**config.mk**
```make
export PLATFORM = ihp-sg13g2
export DESIGN_NAME = hazard_control_unit
export DESIGN_NICKNAME = d
export VERILOG_FILES = /design/src/rtl/hazard_control_unit.sv
export SDC_FILE = /design/constraint.sdc
export NUM_CORES = 1
export LEC_CHECK = 0
export BUFFER_PORTS_ARGS = -buffer_cell sg13g2_buf_2
export CELL_PAD_IN_SITES_DETAIL_PLACEMENT = 0
export CELL_PAD_IN_SITES_GLOBAL_PLACEMENT = 2
export CORE_MARGIN = 24
export CORE_UTILIZATION = 31
export DETAILED_ROUTE_END_ITERATION = 8
export HOLD_SLACK_MARGIN = 0.15
export PLACE_DENSITY = 0.86
export SLEW_MARGIN = 10
export SYNTH_ARGS = -nofsm -noshare
export SYNTH_HDL_FRONTEND = slang
export SYNTH_SLANG_ARGS = --single-unit
```
**constraint.sdc**
```tcl
create_clock -name clk -period 2.6 [get_ports clk]
set_clock_uncertainty 0.2 [all_clocks]
set_input_delay 0.26 -clock clk [delete_from_list [all_inputs] [get_ports clk]]
set_output_delay 0.26 -clock clk [all_outputs]
set_load 0.02 [all_outputs]
```
**src/rtl/hazard_control_unit.sv**
```systemverilog
// rtl/hazard_control_unit.sv - pipeline hazard, branch-flush and memory-wait control
module hazard_control_unit (
    input  logic        clk,
    input  logic        reset,
    input  logic        IDEX_MemRead,
    input  logic [4:0]  IDEX_Rt,
    input  logic [4:0]  IFID_Rs,
    input  logic [4:0]  IFID_Rt,
    input  logic        IFID_UsesRt,
    input  logic        EXMEM_Branch,
    input  logic        EXMEM_Zero,
    input  logic [31:0] EXMEM_BranchAddress,
    input  logic        EXMEM_MemRead,
    input  logic        EXMEM_MemWrite,
    input  logic        mem_ready,
    output logic        PCWrite,
    output logic        IFID_Write,
    output logic        IDEX_Flush,
    output logic        IFID_Flush,
    output logic        EXMEM_Flush,
    output logic        PipeHold,
    output logic        PCSrc,
    output logic [31:0] BranchTarget,
    output logic        MemTimeout,
    output logic [15:0] StallCount,
    output logic [15:0] FlushCount
);

    typedef enum logic [1:0] {RUN, WAIT, STUCK} state_t;

    state_t     state;
    logic [3:0] wait_cnt;

    logic mem_req;
    logic mem_wait;
    logic br_taken;
    logic load_use;
    logic stall_evt;
    logic flush_evt;

    assign mem_req   = EXMEM_MemRead | EXMEM_MemWrite;
    assign mem_wait  = mem_req & ~mem_ready;
    assign br_taken  = EXMEM_Branch & EXMEM_Zero;
    assign load_use  = IDEX_MemRead & (IDEX_Rt != 5'd0) &
                       ((IDEX_Rt == IFID_Rs) | (IFID_UsesRt & (IDEX_Rt == IFID_Rt)));
    // A memory wait counts as a stall even though it outranks load-use
    assign stall_evt = ~reset & (mem_wait | (load_use & ~br_taken));
    assign flush_evt = ~reset & ~mem_wait & br_taken;

    // Pipeline control: priority reset > mem_wait > branch > load-use > normal
    always_comb begin
        PCWrite      = 1'b1;
        IFID_Write   = 1'b1;
        IDEX_Flush   = 1'b0;
        IFID_Flush   = 1'b0;
        EXMEM_Flush  = 1'b0;
        PipeHold     = 1'b0;
        PCSrc        = 1'b0;
        BranchTarget = 32'd0;
        if (reset) begin
            PCWrite     = 1'b0;
            IFID_Write  = 1'b0;
            IDEX_Flush  = 1'b1;
            IFID_Flush  = 1'b1;
            EXMEM_Flush = 1'b1;
        end else if (mem_wait) begin
            PipeHold   = 1'b1;
            PCWrite    = 1'b0;
            IFID_Write = 1'b0;
        end else if (br_taken) begin
            PCSrc        = 1'b1;
            BranchTarget = EXMEM_BranchAddress;
            IFID_Flush   = 1'b1;
            IDEX_Flush   = 1'b1;
            EXMEM_Flush  = 1'b1;
        end else if (load_use) begin
            PCWrite    = 1'b0;
            IFID_Write = 1'b0;
            IDEX_Flush = 1'b1;
        end
    end

    // Memory access tracker; timeout fires on the edge wait_cnt reaches 15
    always_ff @(posedge clk) begin
        if (reset) begin
            state      <= RUN;
            wait_cnt   <= 4'd0;
            MemTimeout <= 1'b0;
        end else begin
            case (state)
                RUN: begin
                    wait_cnt <= 4'd0;
                    if (mem_wait) state <= WAIT;
                end
                WAIT: begin
                    if (mem_ready) begin
                        state    <= RUN;
                        wait_cnt <= 4'd0;
                    end else begin
                        wait_cnt <= wait_cnt + 4'd1;
                        if (wait_cnt == 4'd14) begin
                            state      <= STUCK;
                            MemTimeout <= 1'b1;
                        end
                    end
                end
                STUCK: begin
                    if (mem_ready) begin
                        state    <= RUN;
                        wait_cnt <= 4'd0;
                    end
                end
                default: begin
                    state    <= RUN;
                    wait_cnt <= 4'd0;
                end
            endcase
        end
    end

    // Saturating performance counters
    always_ff @(posedge clk) begin
        if (reset) begin
            StallCount <= 16'd0;
            FlushCount <= 16'd0;
        end else begin
            if (stall_evt && StallCount != 16'hFFFF) StallCount <= StallCount + 16'd1;
            if (flush_evt && FlushCount != 16'hFFFF) FlushCount <= FlushCount + 16'd1;
        end
    end

endmodule
```
# After elaboration in Yosys (flattened, before gate mapping)
# Cells that the tools add are included.
word_totals:
  ramBits: 0
  rom_bits: 0
  ff_bits: 39
  word_cells: 65
  out_inout_bits: 72
  input_bits: 56
  n_memories: 0
  latchBits: 0
classes:
  addsub: 3
  n_eq_ne: 10
  muxes: 25
  n_div: 0
  shift: 0
  n_reduce_logical: 6
  multipliers: 0
  n_lt_le_gt_ge: 0
  bitwise_logic: 16
ops:
  columns: ["cell", "n"]
  rows:
  - ["32-bit 2-to-1 mux", 3]
  - ["16-bit by 1-bit adder with 16-bit output (second input constant)", 2]
  - ["16-bit inequality test (second input constant)", 2]
  - ["1-bit 2-to-1 mux", 14]
  - ["5-bit equality test", 2]
  - ["1-bit AND", 9]
  - ["2-bit 2-to-1 mux", 4]
  - ["4-bit 2-to-1 mux", 2]
  - ["4-bit one-hot mux with 2 select lines", 1]
  - ["2-bit one-hot mux with 3 select lines", 1]
  - ["3-bit AND reduction", 2]
  - ["5-bit nonzero test", 1]
  - ["4-bit by 1-bit adder with 4-bit output (second input constant)", 1]
  - ["4-bit equality test (second input constant)", 1]
  - ["2-bit inequality test (second input constant)", 2]
  - ["1-bit inverter", 4]
  - ["3-bit inequality test (second input constant)", 1]
  - ["1-bit bitwise OR", 3]
  - ["2-bit by 1-bit equality test with 1-bit output (second input constant)", 1]
  - ["2-bit equality test (second input constant)", 1]
  - ["1-bit logical AND", 2]
  - ["2-bit zero test", 1]

# Depth between registers and ports, before layout
# Gate-level depths: netlist (run 1).
depth:
  depth_word: 8
  depth_mapped: 8
  ltp_nobuf: 6

# Worst setup path after synthesis (run 1)
# No wires, ideal clock.
synth_path:
  kind: "in2out"
  start: "in IDEX_Rt[0]"
  end: "out PCWrite"
  required_ns: 2.140
  path_buffers: 3
  path_slack_ns: 0.935
  cell_stages: 8
  arrival_time_ns: 1.205
  cell_sequence: "or4_1 o21ai_1 or2_1 o21ai_1 buf_4 buf_8 nor2_1 buf_1"
synth_via:
  elab_chain_len: 8
  elab_cells_between_ends: 11
  classes_between: "2 x eq/ne; 4 x mux; 4 x bitwise; 1 x reduce/logical"
synth_rtl:
  columns: ["element", "line_no", "rtl"]
  rows:
  - ["from (decl)", "6", "input logic [4:0] IDEX_Rt,"]
  - ["5-bit equality test", "45", "((IDEX_Rt == IFID_Rs) | (IFID_UsesRt & (IDEX_Rt == IFID_Rt)));"]
  - ["1-bit AND", "45", null]
  - ["1-bit bitwise OR", "45", null]
  - ["1-bit AND (*)", "44", "assign load_use = IDEX_MemRead & (IDEX_Rt != 5'd0) &"]
  - ["1-bit 2-to-1 mux (*) (4 in a row)", null, null]
  - ["to (decl)", "16", "output logic PCWrite,"]
# Every way passes the cells marked *; elsewhere a longest branch is shown, timed or not.

# Final worst setup path (run 1)
layout_path:
  start: "in mem_ready"
  end: "out BranchTarget[5]"
layout_via:
  elab_chain_len: 4
layout_rtl:
  columns: ["element", "line_no", "rtl"]
  rows:
  - ["from (decl)", "15", "input logic mem_ready,"]
  - ["1-bit inverter (no line)", null, null]
  - ["1-bit AND", "42", "assign mem_wait = mem_req & ~mem_ready;"]
  - ["32-bit 2-to-1 mux", "66", "end else if (mem_wait) begin"]
  - ["32-bit 2-to-1 mux", "60", "if (reset) begin"]
  - ["to (decl)", "23", "output logic [31:0] BranchTarget,"]
# No other way between the ends.

==> metrics, run 1 <==
drt pass-1 iters=4; Seq/Total Area, Yosys=0.427; synth unique cells=33; GRT overflow=0; Post-synth top flop=dfrbpq_1; kind of critical path=in -> out; first-pass GRT wire length=17200 um; DR WL/cell=24.1 um; worst endpoint required time=2.14 ns; Post-CTS Setup Inserts=0; Hold Crit Class=reg -> reg; post_cts resized=0; critical path data arrival time=1.76 ns; Worst Hold Launch=FlushCount[14]$_SDFFE_PP0P_; DRC violations left=0; H-tree depth=3; internal power=0.000997 W; top cell type's share of synthesized area=0.427; vias in the first global route=2542; Reg power frac=0.683; Netlist Area Pre-Place=0.00448 sq mm; worst reg2reg path depth=7; Worst R2R Setup Slack=0.76 ns; CTS Sinks=39; GPL Wtd Cong=0.653; Synth Instances=295; # IOs=128; synth warn=1; Period minus WS final=2.22 ns; largest fanout on the critical path=8; Root Driver=buf_4; fin. max-slew vios=0; Seq cells post-synth=39; PortBufs=127; DRT Wirelength=11600 um; WHS=0.156 ns; ANT nets after route=0; Initial Util=0.318; clk slew on worst S/H paths=0.04 ns; Fmax achieved=450 MHz; Final HPWL DP=9830 um; CORE AREA=0.0141 sq mm; worst-margin pin slew=0.283 ns; final setup fails=0; RSZ-0062 raised after global routing=no; Tcrit/Tclk final=0.855; Pleak=518 nW; sw frac=0.167; Power Dens Cells=195 mW/mm^2; final worst slack=0.378 ns; Max-Cap Viols=0; r2r startpoint=FlushCount[7]$_SDFFE_PP0P_; # Taps=0; count leader, synth=and2_1; Die W=168 um; Sw Pwr=0.000200 W; pre-CTS setup slack=0.700 ns; DR iter-0 viols=113; Comb pwr share=0.099; Skew-Pair Late Insertion Delay=0.22 ns; largest net degree at the start of global routing=9; diode count=0; row cnt=31; Avg Inst Size Synth=15.2 sq um; die area=0.0283 sq mm; synth cell count leaders=40 x and2_1, 39 x dfrbpq_1, 38 x nor2_1, 22 x xor2_1, 18 x nand3_1; setup TNS=0 ns; Critical path origin=mem_ready; Yosys top cell by area=dfrbpq_1; CP Capture Type=output port; Final Hold Vio Count=0; cts hold-fix bufs=8; status=finished, final reports clean; Rel. slew slack=0.887; max-fanout violation count=0; Peak VDD IR=1.47 mV; die height=168 um; number of buffers created by CTS=9; number of vias per cell=5.06; clock power share=0.218; clock buffer depth=2; CTS tree=done; share of cells above drive strength 1=0.300; Vias=2429; Layout area overhead=37.0%; reg2reg end=FlushCount[13]$_SDFFE_PP0P_; synth top area cells=dfrbpq_1 43%, and2_1 8.1%, xor2_1 7.1%; Final nets=537; Critical Path Source Type=input port; GRT Overall Usage=0.0547; initial antenna violation count=0; Setup crit end=BranchTarget[5]
## layer usage
metal,track usage,wire [um],vias up
Metal1,-,-,1354
Metal2,0.109,5040,1061
Metal3,0.109,6490,14
Metal4,0,57,0
Metal5,0,0,-
## flip-flops by register name, summed over array words and instances (netlist names)
name,cells
state,2
MemTimeout,1
FlushCount,16
wait_cnt,4
StallCount,16
## area by class of cell
type	count	area (sq um)
Clock buffer	9	131
Clock inverter	1	5.44
Fill cell	895	7930
Inverter	17	92.5
Multi-Input combinational cell	220	2280
Sequential cell	39	1910
Tie cell	39	283
Timing Repair Buffer	155	1430
## critical path, stage by stage
cell and delay (ns):
dlygate4sd3_1 0.35, buf_2 0.08, buf_1 0.15, o21ai_1 0.21, nor2_2 0.18, buf_1 0.15
buf_1 0.16, and2_1 0.12, buf_2 0.10
## placed cells by master, fill, tap and decap left out, drive strengths merged, types with 13 or more instances in the layout
cell type and n:
a21oi 13, buf 156, inv 18, nand3 18, nor3 15, nor2 39
nand4 14, xor2 22, tiehi 39, dfrbpq 39, and2 40
## stage by stage
stage	power, W	std cells	utilization	instance area [sq um]
after floorplan	0.000894	333	-	4750
after global placement	0.000945	462	0.417	5870
after detailed placement	0.000945	462	0.417	5870
after CTS	0.00122	480	0.436	6130
after global routing	0.00125	480	0.436	6130
final	0.00120	480	0.436	6130
## power groups by stage
stage | clock, W | sequential [W] | combinational (W)
2_1_floorplan | 0 | 0.000829 | 0.0000649
3_3_place_gp | 0 | 0.000828 | 0.000117
3_5_place_dp | 0 | 0.000828 | 0.000117
4_1_cts | 0.000279 | 0.000817 | 0.000119
5_1_grt | 0.000303 | 0.000817 | 0.000131
6_report | 0.000261 | 0.000818 | 0.000119
## kinds of logic after synthesis
kind of cell | share of synthesized area
flops | 0.427
mux | 0.0203
buf+inv | 0.0620
compound gates | 0.0749
other cells | 0.00162
simple gates | 0.330
xor+xnor | 0.0843
## how the worst min path moves through the flow
stage	slack, ns	to	cells after the start
floorplan	0.08	state[0]$_SDFFE_PP0P_	1
global placement	0.07	MemTimeout$_SDFFE_PP0P_	2
detailed placement	0.08	MemTimeout$_SDFFE_PP0P_	2
CTS	0.15	FlushCount[14]$_SDFFE_PP0P_	2
global route	0.19	FlushCount[4]$_SDFFE_PP0P_	2
finish	0.16	FlushCount[15]$_SDFFE_PP0P_	2
No activity file was read; power rests on OpenSTA's default activity.
==> inputs of run 2 (changes only) <==
ABC_AREA = 1   (was unset)
CORE_UTILIZATION = 30   (was 31)
==> run 2 against run 1 <==
Effect of this change: sequential power grew 2%; worst hold slack lost 0.013 ns; final area grew 6.1%; routed wire length grew 4.8%; synthesized area up 2.1%; synthesized cell count is 16% higher; clock power up 2%; sequential share of layout area down 1.8 points.
==> metrics, run 2 <==
Skew-Pair Late Insertion Delay=0.23 ns; synth warn=1; Rel. slew slack=0.823; DRC violations left=0; Layout area overhead=42.5%; DR iter-0 viols=98; die area=0.0294 sq mm; Avg Inst Size Synth=13.4 sq um; Period minus WS final=2.33 ns; Pwr Total=0.00125 W; Fmax achieved=429 MHz; Root Driver=buf_4; Die W=171 um; status=finished, final reports clean; ANT nets after route=0; diode count=0; worst-margin pin slew=0.444 ns; Power Dens Cells=193 mW/mm^2; Pleak=525 nW; # Taps=0; Peak VDD IR=3.27 mV; final worst slack=0.270 ns; CP Capture Type=output port; kind of critical path=in -> out; worst endpoint required time=2.14 ns; Final Hold Vio Count=0; Hold Crit Class=reg -> reg; critical path data arrival time=1.87 ns; CTS Sinks=39; H-tree depth=3; RSZ-0062 raised after global routing=no; Comb pwr share=0.125; Yosys top cell by area=dfrbpq_1; GRT overflow=0; Tcrit/Tclk final=0.896; sw frac=0.177; Sw Pwr=0.000222 W; # IOs=128; GPL Wtd Cong=0.576; synth unique cells=29; synth top area cells=dfrbpq_1 42%, nand2_1 8.3%, nor2b_1 7.5%; PortBufs=127; Netlist Area Pre-Place=0.00457 sq mm; vias in the first global route=2721; CTS tree=done; fillers=928; Util after Layout=0.450; row cnt=31; largest net degree at the start of global routing=9; initial antenna violation count=0; fin. max-slew vios=0; top cell type's share of synthesized area=0.418; pre-CTS setup slack=0.271 ns; Top Registers=FlushCount x16, StallCount x16, wait_cnt x4; largest fanout on the critical path=8; Final HPWL DP=10100 um; max-fanout violation count=0; commonest non-fill, non-tap cell in the layout=buf_2; Seq cells post-synth=39; Multi-input gate area=0.00231 sq mm; number of vias per cell=4.86; Final nets=601; clock buffer depth=2; synth cell count leaders=52 x nand2_1, 39 x dfrbpq_1, 38 x nor2b_1, 37 x nor2_1, 36 x inv_1; CORE AREA=0.0145 sq mm; clock power share=0.212; first-pass GRT wire length=18200 um; Reg power frac=0.663; Initial Util=0.316; final setup fails=0; Max-Cap Viols=0; most frequent cells in the layout=127 x buf_2, 52 x nand2_1, 39 x dfrbpq_1, 39 x tiehi, 38 x nor2b_1; post_cts resized=0; FF/Latch Area=0.00191 sq mm; Synth Instances=342; Vias=2644; GRT Overall Usage=0.0563; count leader, synth=nand2_1; DRT Wirelength=12100 um; drt pass-1 iters=4; DR WL/cell=22.3 um; share of cells above drive strength 1=0.272; Post-synth top flop=dfrbpq_1; internal power=0.00103 W; number of buffers created by CTS=9; Critical Path Source Type=input port; Seq/Total Area, Yosys=0.418; setup TNS=0 ns; clk slew on worst S/H paths=0.04 ns; die height=171 um
[run 2: cell types whose count changed after synthesis, moves of 8 or more]
| cell | delta |
|---|---|
| xnor2_1 | +14 |
| nand4_1 | -8 |
| a21oi_1 | +9 |
| and2_1 | -39 |
| nor3_1 | -8 |
| inv_1 | +19 |
| nand2_1 | +50 |
| nor2b_1 | +32 |
| xor2_1 | -16 |
| nand3_1 | +12 |
[run 2: worst max-delay path, cell delays in order]
cell and delay (ns):
dlygate4sd3_1 0.35, buf_2 0.09, inv_1 0.03, o21ai_1 0.07, inv_1 0.08, nor2_1 0.09
inv_1 0.09, nor2_2 0.15, inv_1 0.15, buf_1 0.16, buf_1 0.16, nor2b_1 0.08
buf_2 0.12
[run 2: area by class of cell]
type                            instances  share of cell area
Sequential cell                        39               0.294
Multi-Input combinational cell        250               0.354
Clock buffer                            9              0.0201
Tie cell                               39              0.0435
Inverter                               38              0.0329
Clock inverter                          1            0.000836
Timing Repair Buffer                  168               0.255
[run 2: routing by layer]
metal / share of wire / vias up / routed length, um / GRT usage
Metal3: 0.41 / 19 / 5030 / 0.0846
Metal5: 0 / - / 0 / 0
Metal1: - / 1484 / - / -
Metal2: 0.58 / 1141 / 7050 / 0.148
Metal4: 0.0058 / 0 / 71 / 0
[run 2: worst paths after layout]
path / to / startpoint / slack [ns] / cells after the start
max: BranchTarget[27] / mem_ready / 0.27 / 13
min: StallCount[13]$_SDFFE_PP0P_ / StallCount[13]$_SDFFE_PP0P_ / 0.14 / 2
max reg2reg: FlushCount[5]$_SDFFE_PP0P_ / FlushCount[1]$_SDFFE_PP0P_ / 0.29 / 12
min reg2reg: StallCount[13]$_SDFFE_PP0P_ / StallCount[13]$_SDFFE_PP0P_ / 0.14 / 2
[run 2: kinds of logic after synthesis]
logic type	Yosys count	share of synthesized area
compound gates	36	0.0739
xor+xnor	24	0.0763
buf+inv	52	0.0755
flops	39	0.418
other cells	1	0.00159
simple gates	190	0.355
[run 2: power groups by stage]
| stage | Sequential [W] | Combinational [W] | Clock (W) |
|---|---|---|---|
| after global routing | 0.000832 | 0.000174 | 0.000300 |
| after global placement | 0.000842 | 0.000145 | 0 |
| after detailed placement | 0.000843 | 0.000146 | 0 |
| final | 0.000832 | 0.000157 | 0.000265 |
| after CTS | 0.000832 | 0.000158 | 0.000279 |
| after floorplan | 0.000847 | 0.0000764 | 0 |
[run 2: stage by stage]
step                hold WS [ns]  cell area, sq um  cells
floorplan                 0.0779              4840    380
global placement          0.0907              6000    511
detailed placement        0.0917              6000    511
CTS                        0.150              6510    544
global route               0.165              6510    544
finish                     0.143              6510    544
[run 2: timing repair]
item,CTS,global route
hold endpoints to repair,22,0
setup buffers,0,0
hold buffers,23,0
==> inputs of run 3 (changes only) <==
CORE_ASPECT_RATIO = 1.2   (was unset)
==> run 3 against run 2 <==
Effect of this change: final area rose by 0.98%; flip-flop and latch count unchanged; utilization decreased by 0.80 points; total power rose by 0.22%; sequential power is essentially flat; worst setup slack gained 0.085 ns; non-clock buffer count increased by 5; register-to-register slack better by 0.06 ns; worst hold slack gained 0.0060 ns; largest cell class unchanged.
==> metrics, run 3 (synthesized netlist as in run 2, its figures left out) <==
share of cells above drive strength 1=0.270; post_cts resized=0; Worst R2R Setup Slack=0.35 ns; sw frac=0.178; clock buffer depth=2; CTS tree=done; reg2reg end=FlushCount[4]$_SDFFE_PP0P_; ANT nets after route=0; setup TNS=0 ns; Sw Pwr=0.000224 W; final setup fails=0; H-tree depth=3; Final Non-Filler Cells=549; GRT overflow=0; # Taps=0; worst endpoint required time=2.51 ns; Hold Crit Class=reg -> reg; Vias=2683; Tcrit/Tclk final=0.864; Pleak=545 nW; drt pass-1 iters=4; Critical path origin=FlushCount[1]$_SDFFE_PP0P_; Final nets=606; most frequent cells in the layout=127 x buf_2, 52 x nand2_1, 39 x dfrbpq_1, 39 x tiehi, 38 x nor2b_1; diode count=0; initial antenna violation count=0; Hold Path Stages=2; RSZ-0062 raised after global routing=no; first-pass GRT wire length=18300 um; Worst Hold End=StallCount[8]$_SDFFE_PP0P_; CP Capture Type=flip-flop; Peak VDD IR=2.43 mV; fin. max-slew vios=0; worst-margin pin slew=0.372 ns; r2r startpoint=FlushCount[1]$_SDFFE_PP0P_; WHS=0.149 ns; clock power share=0.213; Initial Util=0.307; Max-Cap Viols=0; internal power=0.00103 W; Top Registers=FlushCount x16, StallCount x16, wait_cnt x4; DR WL/cell=22.2 um; number of vias per cell=4.89; Worst Hold Launch=StallCount[7]$_SDFFE_PP0P_; dpl cells=513; Final HPWL DP=10100 um; vias in the first global route=2655; Die W=161 um; WL Metal3=5810 um; CORE AREA=0.0149 sq mm; Final Hold Vio Count=0; # IOs=128; Fmax achieved=445 MHz; row cnt=35; Critical Path Source Type=flip-flop; DRC violations left=0; largest fanout on the critical path=8; CTS Sinks=39; GPL Wtd Cong=0.608; Comb pwr share=0.125; die height=183 um; critical path data arrival time=2.15 ns; status=finished, final reports clean; Reg power frac=0.662; cts hold-fix bufs=26; Layout area overhead=43.8%; Power Dens Cells=191 mW/mm^2; DR iter-0 viols=161; worst reg2reg path depth=12; detailed-routing wirelength on Metal2=6260 um; Util after Layout=0.442; Period minus WS final=2.25 ns; clk slew on worst S/H paths=0.04 ns; kind of critical path=reg -> reg; PortBufs=127; max-fanout violation count=0; commonest non-fill, non-tap cell in the layout=buf_2; Post-CTS Setup Inserts=0; pre-CTS setup slack=0.390 ns; GRT Overall Usage=0.0557; DRT Wirelength=12200 um; final worst slack=0.355 ns; die area=0.0294 sq mm; Metal4 routed WL=110 um; Rel. slew slack=0.852; largest net degree at the start of global routing=9; number of buffers created by CTS=9; Root Driver=buf_4; Skew-Pair Late Insertion Delay=0.23 ns
run 3: cell type report:
type / instances / area (sq um)
Inverter: 38 / 214
Fill cell: 959 / 8290
Clock inverter: 1 / 5.44
Sequential cell: 39 / 1910
Clock buffer: 9 / 131
Multi-Input combinational cell: 250 / 2310
Timing Repair Buffer: 173 / 1720
Tie cell: 39 / 283
run 3: worst max path at each step:
stage | end | slack [ns] | cells past startpoint
floorplan | FlushCount[9]$_SDFFE_PP0P_ | 0.71 | 12
global placement | FlushCount[1]$_SDFFE_PP0P_ | 0.48 | 12
detailed placement | FlushCount[6]$_SDFFE_PP0P_ | 0.39 | 12
CTS | BranchTarget[23] | 0.34 | 13
global route | FlushCount[8]$_SDFFE_PP0P_ | 0.14 | 12
finish | FlushCount[4]$_SDFFE_PP0P_ | 0.35 | 12
run 3: worst max-delay path, cell delays in order (launching register included):
cell and delay, ns:
dfrbpq_1 0.23, nand2_2 0.09, nor3_2 0.14, nand4_1 0.22, nor3_2 0.21, nand4_1 0.26
nor3_2 0.15, nand3_1 0.14, buf_1 0.15, buf_1 0.17, nand3_1 0.06, nand2_1 0.05
nor2_1 0.05
run 3: through the flow:
stage / power [W] / instance area, sq um
finish: 0.00126 / 6570
floorplan: 0.000923 / 4840
CTS: 0.00127 / 6570
detailed placement: 0.000988 / 6010
global route: 0.00131 / 6570
global placement: 0.000988 / 6010
run 3: power groups by stage:
stage | logic [W] | clock network [W] | registers, W
3_3_place_gp | 0.000145 | 0 | 0.000842
2_1_floorplan | 0.0000764 | 0 | 0.000847
4_1_cts | 0.000159 | 0.000280 | 0.000832
6_report | 0.000157 | 0.000267 | 0.000832
5_1_grt | 0.000173 | 0.000300 | 0.000833
3_5_place_dp | 0.000145 | 0 | 0.000843
run 3: per-layer routing:
layer / share of wire / vias to the layer above / global-route usage
Metal5: 0 / - / 0
Metal4: 0.0090 / 0 / 0
Metal3: 0.48 / 24 / 0.0910
Metal2: 0.51 / 1166 / 0.137
Metal1: - / 1493 / -
